### config.mk
export PLATFORM = ihp-sg13g2
export DESIGN_NAME = weight_fetch_ctrl
export DESIGN_NICKNAME = d
export VERILOG_FILES = /design/src/rtl/lenet_sa_pkg.sv /design/src/rtl/wf_sync_fifo.sv /design/src/rtl/weight_fetch_ctrl.sv
export SDC_FILE = /design/constraint.sdc
export NUM_CORES = 1
export LEC_CHECK = 0
export BUFFER_PORTS_ARGS = -buffer_cell sg13g2_buf_2
export CAP_MARGIN = 0
export CORE_ASPECT_RATIO = 0.75
export CORE_UTILIZATION = 64
export DETAILED_ROUTE_END_ITERATION = 10
export HOLD_SLACK_MARGIN = 0.1
export PLACE_DENSITY = 0.95
export SYNTH_ARGS = -nofsm -noshare
export SYNTH_HDL_FRONTEND = slang
export SYNTH_SLANG_ARGS = --single-unit
### constraint.sdc
create_clock -name clk -period 1.9 [get_ports clk]
set_input_delay 0.38 -clock clk [delete_from_list [all_inputs] [get_ports clk]]
set_output_delay 0.38 -clock clk [all_outputs]
set_load 0.03 [all_outputs]
### src/rtl/lenet_sa_pkg.sv
// Shared types and sizing helpers for the LeNet systolic-array weight path.
package lenet_sa_pkg;

  typedef enum logic [1:0] {
    StIdle  = 2'd0,
    StFetch = 2'd1,
    StDrain = 2'd2,
    StDone  = 2'd3
  } wf_state_e;

  // Pointer width for a FIFO of the given depth (at least one bit).
  function automatic int unsigned ptr_width(input int unsigned depth);
    return (depth > 1) ? int'($clog2(depth)) : 1;
  endfunction

  // Occupancy counter width: must represent 0..depth inclusive.
  function automatic int unsigned cnt_width(input int unsigned depth);
    return int'($clog2(depth + 1));
  endfunction

endpackage

### src/rtl/wf_sync_fifo.sv
// Synchronous FIFO with occupancy count; the head is read from registered storage
// and forced to zero while empty.
module wf_sync_fifo
  import lenet_sa_pkg::*;
#(
  parameter int unsigned WIDTH = 10,
  parameter int unsigned DEPTH = 4,
  localparam int unsigned CntW = cnt_width(DEPTH)
) (
  input  logic             clk,
  input  logic             rst_n,
  input  logic             wr_en,
  input  logic [WIDTH-1:0] wr_data,
  input  logic             rd_en,
  output logic [WIDTH-1:0] rd_data,
  output logic             empty,
  output logic [CntW-1:0]  count
);

  localparam int unsigned       PtrW    = ptr_width(DEPTH);
  localparam logic [PtrW-1:0]   PtrLast = PtrW'(DEPTH - 1);
  localparam logic [PtrW-1:0]   PtrOne  = PtrW'(1);
  localparam logic [CntW-1:0]   CntFull = CntW'(DEPTH);
  localparam logic [CntW-1:0]   CntOne  = CntW'(1);

  logic [WIDTH-1:0] mem_q [DEPTH];
  logic [PtrW-1:0]  wr_ptr_q, rd_ptr_q;
  logic [CntW-1:0]  count_q;
  logic             do_push, do_pop;

  assign do_pop  = rd_en && (count_q != '0);
  // A push into a full FIFO is accepted only when a pop frees the slot the same cycle.
  assign do_push = wr_en && ((count_q != CntFull) || do_pop);

  always_ff @(posedge clk) begin
    if (!rst_n) begin
      wr_ptr_q <= '0;
      rd_ptr_q <= '0;
      count_q  <= '0;
      for (int i = 0; i < int'(DEPTH); i++) begin
        mem_q[i] <= '0;
      end
    end else begin
      if (do_push) begin
        mem_q[wr_ptr_q] <= wr_data;
        wr_ptr_q        <= (wr_ptr_q == PtrLast) ? '0 : wr_ptr_q + PtrOne;
      end
      if (do_pop) begin
        rd_ptr_q <= (rd_ptr_q == PtrLast) ? '0 : rd_ptr_q + PtrOne;
      end
      case ({do_push, do_pop})
        2'b10:   count_q <= count_q + CntOne;
        2'b01:   count_q <= count_q - CntOne;
        default: count_q <= count_q;
      endcase
    end
  end

  assign empty   = (count_q == '0);
  assign count   = count_q;
  assign rd_data = empty ? '0 : mem_q[rd_ptr_q];

endmodule

### src/rtl/weight_fetch_ctrl.sv
// Weight ROM read master: walks a wrapping address window, absorbs the one-cycle ROM
// latency in a credit-controlled FIFO and streams words to the loader over valid/ready.
module weight_fetch_ctrl
  import lenet_sa_pkg::*;
#(
  parameter int unsigned DW         = 8,
  parameter int unsigned ADDR_DW    = 5,
  parameter int unsigned ROM_SIZE   = 32,
  parameter int unsigned FIFO_DEPTH = 4
) (
  input  logic                 clk,
  input  logic                 rst_n,
  input  logic                 start,
  input  logic [ADDR_DW-1:0]   base_addr,
  input  logic [ADDR_DW:0]     len,
  output logic [ADDR_DW-1:0]   rom_addr,
  output logic                 rom_ra_enable,
  input  logic signed [DW:0]   rom_dout,
  output logic signed [DW:0]   w_data,
  output logic                 w_valid,
  output logic                 w_last,
  input  logic                 w_ready,
  output logic                 busy,
  output logic                 done
);

  localparam int unsigned        CntW     = cnt_width(FIFO_DEPTH);
  localparam logic [ADDR_DW-1:0] LastAddr = ADDR_DW'(ROM_SIZE - 1);
  localparam logic [ADDR_DW-1:0] AddrOne  = ADDR_DW'(1);
  localparam logic [ADDR_DW:0]   LenOne   = (ADDR_DW + 1)'(1);

  wf_state_e            state_q, state_d;
  logic [ADDR_DW-1:0]   cur_q, cur_d;
  logic [ADDR_DW:0]     len_q, len_d;
  logic [ADDR_DW:0]     issued_q, issued_d;
  logic [ADDR_DW:0]     captured_q, captured_d;
  logic                 inflight_q;
  logic                 has_credit, issue, pop, push_last;
  logic [CntW-1:0]      fifo_count;
  logic                 fifo_empty;
  logic [DW+1:0]        fifo_head;

  // Reads in flight count against FIFO space so a capture never finds it full.
  assign has_credit = (32'(fifo_count) + 32'(inflight_q)) < FIFO_DEPTH;
  assign issue      = (state_q == StFetch) && (issued_q < len_q) && has_credit;
  assign push_last  = ((captured_q + LenOne) == len_q);
  assign pop        = w_valid && w_ready;

  always_comb begin
    state_d    = state_q;
    cur_d      = cur_q;
    len_d      = len_q;
    issued_d   = issued_q;
    captured_d = inflight_q ? captured_q + LenOne : captured_q;

    unique case (state_q)
      StIdle: begin
        if (start) begin
          cur_d      = base_addr;
          len_d      = len;
          issued_d   = '0;
          captured_d = '0;
          state_d    = (len == '0) ? StDone : StFetch;
        end
      end
      StFetch: begin
        if (issue) begin
          cur_d    = (cur_q == LastAddr) ? '0 : cur_q + AddrOne;
          issued_d = issued_q + LenOne;
          if ((issued_q + LenOne) == len_q) begin
            state_d = StDrain;
          end
        end
      end
      StDrain: begin
        if (pop && fifo_head[DW+1]) begin
          state_d = StDone;
        end
      end
      StDone: begin
        state_d = StIdle;
      end
      default: state_d = StIdle;
    endcase
  end

  always_ff @(posedge clk) begin
    if (!rst_n) begin
      state_q    <= StIdle;
      cur_q      <= '0;
      len_q      <= '0;
      issued_q   <= '0;
      captured_q <= '0;
      inflight_q <= 1'b0;
    end else begin
      state_q    <= state_d;
      cur_q      <= cur_d;
      len_q      <= len_d;
      issued_q   <= issued_d;
      captured_q <= captured_d;
      inflight_q <= issue;
    end
  end

  wf_sync_fifo #(
    .WIDTH (DW + 2),
    .DEPTH (FIFO_DEPTH)
  ) u_fifo (
    .clk     (clk),
    .rst_n   (rst_n),
    .wr_en   (inflight_q),
    .wr_data ({push_last, rom_dout}),
    .rd_en   (pop),
    .rd_data (fifo_head),
    .empty   (fifo_empty),
    .count   (fifo_count)
  );

  assign rom_ra_enable = issue;
  assign rom_addr      = issue ? cur_q : '0;
  assign w_valid       = !fifo_empty;
  assign w_data        = fifo_head[DW:0];
  assign w_last        = fifo_head[DW+1];
  assign busy          = (state_q == StFetch) || (state_q == StDrain);
  assign done          = (state_q == StDone);

endmodule
### Word level (Yosys, flattened, before mapping)

Memory sizes are Yosys's and may differ from the RTL's. A register that Yosys moved wholly into a read port is not among the register bits.
Cells that the tools add are included.

| word-level totals | value |
|---|---|
| flip-flop bits (word level) | 33 |
| bits in latches | 0 |
| RAM bits | 40 |
| memory bits (read-only) | 0 |
| input bits | 24 |
| output and inout bits | 19 |
| logic and storage cells | 84 |
| memories kept | 1 |

Memories:

| name | depth | width | read ports | clocked after memory_dff | wr ports | line | text |
|---|---|---|---|---|---|---|---|
| u_fifo.mem_q | 4 | 10 | 1 | 1 | 4 | wf_sync_fifo.sv:26 | `logic [WIDTH-1:0] mem_q [DEPTH];` |

| operators by class | value |
|---|---|
| $add $sub $neg | 8 |
| multipliers | 0 |
| div/mod/pow operators | 0 |
| magnitude comparators | 2 |
| equal/unequal tests | 15 |
| shift operators | 0 |
| multiplexer cells | 30 |
| bitwise logic cells | 0 |
| reductions and logical operators | 19 |

Operator list:

| cell | number |
|---|---|
| $mux 6 | 5 |
| $mux 10 | 2 |
| $mux 2 | 10 |
| $mux 5 | 4 |
| $add 6x1->6 const B | 2 |
| $eq 6x6->1 | 2 |
| $pmux 6 s2 | 1 |
| $eq 2x2->1 const B | 5 |
| $pmux 5 s2 | 1 |
| $reduce_or 10->1 | 1 |
| $pmux 2 s4 | 1 |
| $logic_and 1x1->1 | 6 |
| $logic_not 6->1 | 1 |
| $lt 6x6->1 | 1 |
| $ne 2x2->1 const B | 3 |
| $pmux 3 s2 | 1 |
| $add 5x1->5 const B | 1 |
| $eq 5x5->1 const B | 1 |
| $mux 1 | 5 |
| $add 2x1->2 const B | 2 |
| $add 3x1->4 | 1 |
| $eq 2x1->1 const B | 2 |
| $lt 4x3->1 const B | 1 |
| $reduce_and 4->1 | 1 |
| other kinds (12) | 14 |

### Longest topological paths before layout

| depth | value |
|---|---|
| depth after elaboration | 11 |
| mapped depth | 9 |
| gate-level depth less buffers | 6 |

### Cells and area by module

Synthesis repeated with hierarchy kept, for this count alone.

| second synthesis, totals | value |
|---|---|
| cell total of the unflattened synthesis | 481 |
| area, all modules | 7878.0 um^2 |

By module, submodules not included:

| module | instances | cells each | area an instance (um^2) | seq. area each (um^2) |
|---|---|---|---|---|
| wf_sync_fifo | 1 | 258 | 4646.7 | 2400.5 |
| weight_fetch_ctrl | 1 | 223 | 3231.4 | 1273.7 |

### Worst setup path after synthesis

OpenSTA, ideal clock, no wires.

| timing path | value |
|---|---|
| path type | register to output |
| start | register issued_q[0] |
| end | output rom_addr[0] |
| arrival time | 1159 ps |
| required time | 1520 ps |
| path slack | 361 ps |
| stages on the path, launching flop included | 8 |
| path buffers | 2 |
| path through | dfrbpq_1 -> buf_16 -> nand2b_2 -> a221oi_1 -> a221oi_1 -> a221oi_1 -> buf_8 -> and2_1 |

| on the way | value |
|---|---|
| cells in the longest elaborated chain, start to end | 4 |

RTL lines:

| what | line | text |
|---|---|---|
| from (decl) | weight_fetch_ctrl.sv:35 | `logic [ADDR_DW:0] issued_q, issued_d;` |
| from (signal assigned) | weight_fetch_ctrl.sv:99 | `issued_q <= issued_d;` |
| $lt 6x6->1 | weight_fetch_ctrl.sv:45 | `assign issue = (state_q == StFetch) && (issued_q < len_q) && has_credit;` |
| $logic_and 1x1->1 (2 in series) | weight_fetch_ctrl.sv:45 |  |
| net rom_ra_enable | weight_fetch_ctrl.sv:17 | `output logic rom_ra_enable,` |
| $mux 5 | weight_fetch_ctrl.sv:120 | `assign rom_addr = issue ? cur_q : '0;` |
| to (decl) | weight_fetch_ctrl.sv:16 | `output logic [ADDR_DW-1:0] rom_addr,` |

The timed path passes the listed nets, and every way through them passes these cells.

### Final worst setup path

| timing path | value |
|---|---|
| start | register issued_q[2] |
| end | output rom_addr[0] |

| on the way | value |
|---|---|
| cells in the longest elaborated chain, start to end | 4 |

RTL lines:

| what | line |
|---|---|
| $lt 6x6->1 | weight_fetch_ctrl.sv:45 |
| $logic_and 1x1->1 (2 in series) | weight_fetch_ctrl.sv:45 |
| $mux 5 | weight_fetch_ctrl.sv:120 |

No other way between the ends.

==> flow_metrics.py <==
metrics = {
    "status": {
        "status": "finished, violations left",
        "violations": "fanout limit",
    },
    "critical_path": {
        "crit_start": "issued_q[2]",
        "crit_path_top_delay_cell": "dfrbpq_2",
        "cp-end-kind": "output port",
        "cp_top_family": "compound AO/OA/AOI/OAI gates",
        "r2r_start": "issued_q[2]",
        "worstPathMaxFanout": 7,
        "worst_ep_required_time_ps": 1520,
        "critPathLaunchType": "register",
        "cp_slowest_stage_delay_ps": 210,
        "worstPathCellList": "nand2b_2 > a221oi_1 > a221oi_1 > a221oi_1 > buf_2 > and2_1 > buf_8",
        "critPathKind": "reg -> out",
        "crit_buf_inv": 2,
        "worstPathArrival_ps": 1520,
        "path_common_cell": "a221oi_1",
        "r2r_setup_slack_ps": 280,
    },
    "route": {
        "dr.pass1.iters": 5,
        "drc": 0,
        "routed-wl-metal3_um": 6850,
        "avgRoutedWirePerCell_um": 28.1,
        "ant_nets": 0,
        "metal2Wirelength_um": 8300,
        "via_per_inst": 6.49,
        "wl_metal4_um": 1320,
        "vias": 3812,
        "drt-total-wl_um": 16500,
        "drtIter0Drc": 398,
    },
    "global_route": {
        "grt_overflow": 0,
        "grt_max_degree": 17,
        "grt_first_pass_wirelength_um": 25000,
        "antenna_found_initial": 0,
        "grt_pass1_vias": 3656,
        "grt_usage": 0.103,
    },
    "die": {
        "core_um2": 11500,
        "row_count": 24,
        "initial_core_util": 0.673,
        "io_pins": 43,
        "die-area_um2": 21100,
        "die_x_um": 162,
        "fp.dieH_um": 130,
        "taps": 0,
    },
    "cells_and_area": {
        "nFillCells": 421,
        "drive_gt1_frac": 0.136,
        "areaGrowthSynthToFinish_pct": 16.5,
        "antennaDiodeCount": 0,
        "final_cell_count_no_fill": 587,
        "final_nets": 608,
    },
    "power": {
        "irDropWorstVdd_mv": 9.06,
        "p_leak_nw": 219,
        "powerDensity_nw_per_um2": 393,
    },
    "min_path": {
        "min_from": "base_addr[0]",
        "min_path_type": "in -> reg",
    },
    "yosys": {
        "ys_warn_count": 1,
        "synthTopCellsByArea": "dfrbpq_1 (47%), mux2_1 (5.9%), mux4_1 (4.9%)",
        "synth_area_per_cell_um2": 17.2,
        "synth_common_cells": "dfrbpq_1 (75), inv_1 (47), and2_1 (42)",
        "synthFlopType": "dfrbpq_1",
        "syn-cell-area_um2": 7740,
        "synthCells": 449,
        "ys_seq_area_frac": 0.475,
        "synth_seq_cells": 75,
        "synth.most_common_cell": "dfrbpq_1",
        "yosysTopAreaCell": "dfrbpq_1",
        "yosysUniqueCellTypes": 35,
        "netlist.area_leader.share": 0.475,
    },
    "sta": {
        "setup-violations-final": 0,
        "finalMaxSlewViolations": 0,
        "fanout_violations": 1,
        "clock_skew_ps": 11.1,
        "finalHoldViolCount": 0,
        "timing.final.crit_share": 1.00,
        "tightest_slew_ps": 388,
        "period_needed_ps": 1900,
        "rsz0062_at_grt": "yes",
        "fmax_mhz": 526,
        "fin_setup_tns_ps": 0,
        "relSlewSlack": 0.845,
    },
    "place": {
        "port_buffers": 42,
        "place_inst": 552,
        "place_hpwl_um": 10600,
        "gp_congestion": 0.469,
    },
    "clock_network": {
        "clk_pin_slew_ps": 30,
        "cts_hold_buf": 0,
        "cts_tree": "built",
        "ctsRootBufferMaster": "buf_4",
        "numCtsBuffers": 17,
        "clock_path_buffers": 2,
        "cts.htree.levels": 4,
        "cts_sinks": 75,
        "clk_latency_ps": 340,
    },
    "job": {
        "maxCapViolations": 0,
    },
}
-- final cells by class --
cell class                 instances  area (um^2)  area share
sequential                        75         3690       0.409
multi-input combinational        287         3350       0.371
timing repair buffer              81          760      0.0843
tie                               75          544      0.0604
clock buffer                      17          392      0.0435
inverter                          47          259      0.0288
clock inverter                     5         27.2     0.00302
-- worst reg2reg max path, stage delays in order, from the launching register on --
cell and delay (ps):
dfrbpq_2 220, buf_1 120, nand4_1 360, xnor2_1 160
nand3_1 130, a221oi_1 180, nand4_1 210, and3_1 140
-- sequential cells by signal, indices dropped and copies added, names as in the netlist, 2 cells and up, named ones only --
signal / flops
len_q: 6
captured_q: 6
u_fifo.mem_q: 40
cur_q: 5
u_fifo.wr_ptr_q: 2
u_fifo.count: 3
state_q: 2
issued_q: 6
u_fifo.rd_ptr_q: 2
-- layout by cell type, fill, tap and decap left out, types with 4 or more instances in the layout --
| cell | count |
|---|---|
| tiehi | 75 |
| dfrbpq_1 | 68 |
| inv_1 | 50 |
| and2_1 | 42 |
| buf_2 | 41 |
| buf_1 | 34 |
| mux2_1 | 25 |
| nand3_1 | 24 |
| a22oi_1 | 23 |
| nor2_1 | 22 |
| nand2_1 | 22 |
| buf_8 | 22 |
| o21ai_1 | 19 |
| a21oi_1 | 17 |
| xor2_1 | 15 |
| mux4_1 | 10 |
| nor3_1 | 10 |
| nor2b_1 | 8 |
| xnor2_1 | 8 |
| a221oi_1 | 7 |
| dfrbpq_2 | 7 |
| nor4_1 | 5 |
| nand4_1 | 5 |
| nand2b_2 | 4 |
| or2_1 | 4 |
-- routing by layer --
metal / global-route usage / part of all wire
Metal2: 0.265 / 0.50
Metal3: 0.156 / 0.42
Metal4: 0.00211 / 0.080
Metal5: 0 / 0
-- repair_timing --
action	in CTS	in global routing
endpoints found under the setup margin	6	9
gates resized for setup	2	19
pin swaps	1	6
setup buffers	2	11
-- kinds of logic after synthesis --
kind of cell,Yosys count,share of synthesized area
and+or+nand+nor,159,0.186
xor gates and xnor gates,23,0.0431
buffers and inverters,86,0.0935
muxes,35,0.108
AOI/OAI and AO/OA,70,0.0943
other,1,0.000938
DFF,75,0.475
-- path summary, 6_finish.rpt --
| check | end | cells past startpoint |
|---|---|---|
| max | rom_addr[0] | 7 |
| min | cur_q[0] | 3 |
| max reg2reg | state_q[0] | 7 |
| min reg2reg | u_fifo.mem_q[0][1] | 2 |
-- through the flow --
step / utilization / instance area [um^2] / worst slack (ps) / hold slack (ps) / power [W]
6_report: 0.784 / 9020 / 0.495 / 245 / 0.00354
5_1_grt: 0.784 / 9020 / -123 / 204 / 0.00363
4_1_cts: 0.769 / 8840 / 10.8 / 232 / 0.00352
3_5_place_dp: 0.731 / 8400 / 161 / 285 / 0.00245
3_3_place_gp: 0.731 / 8400 / 261 / 276 / 0.00244
2_1_floorplan: - / 8280 / 361 / 266 / 0.00241
-- power breakdown --
group	switching, W	total (W)	internal [W]
clock network	0.000431	0.00107	0.000642
logic	0.000150	0.000261	0.000111
registers	0.0000270	0.00221	0.00218
total	0.000608	0.00354	0.00293
(Power assumes the default switching activity.)
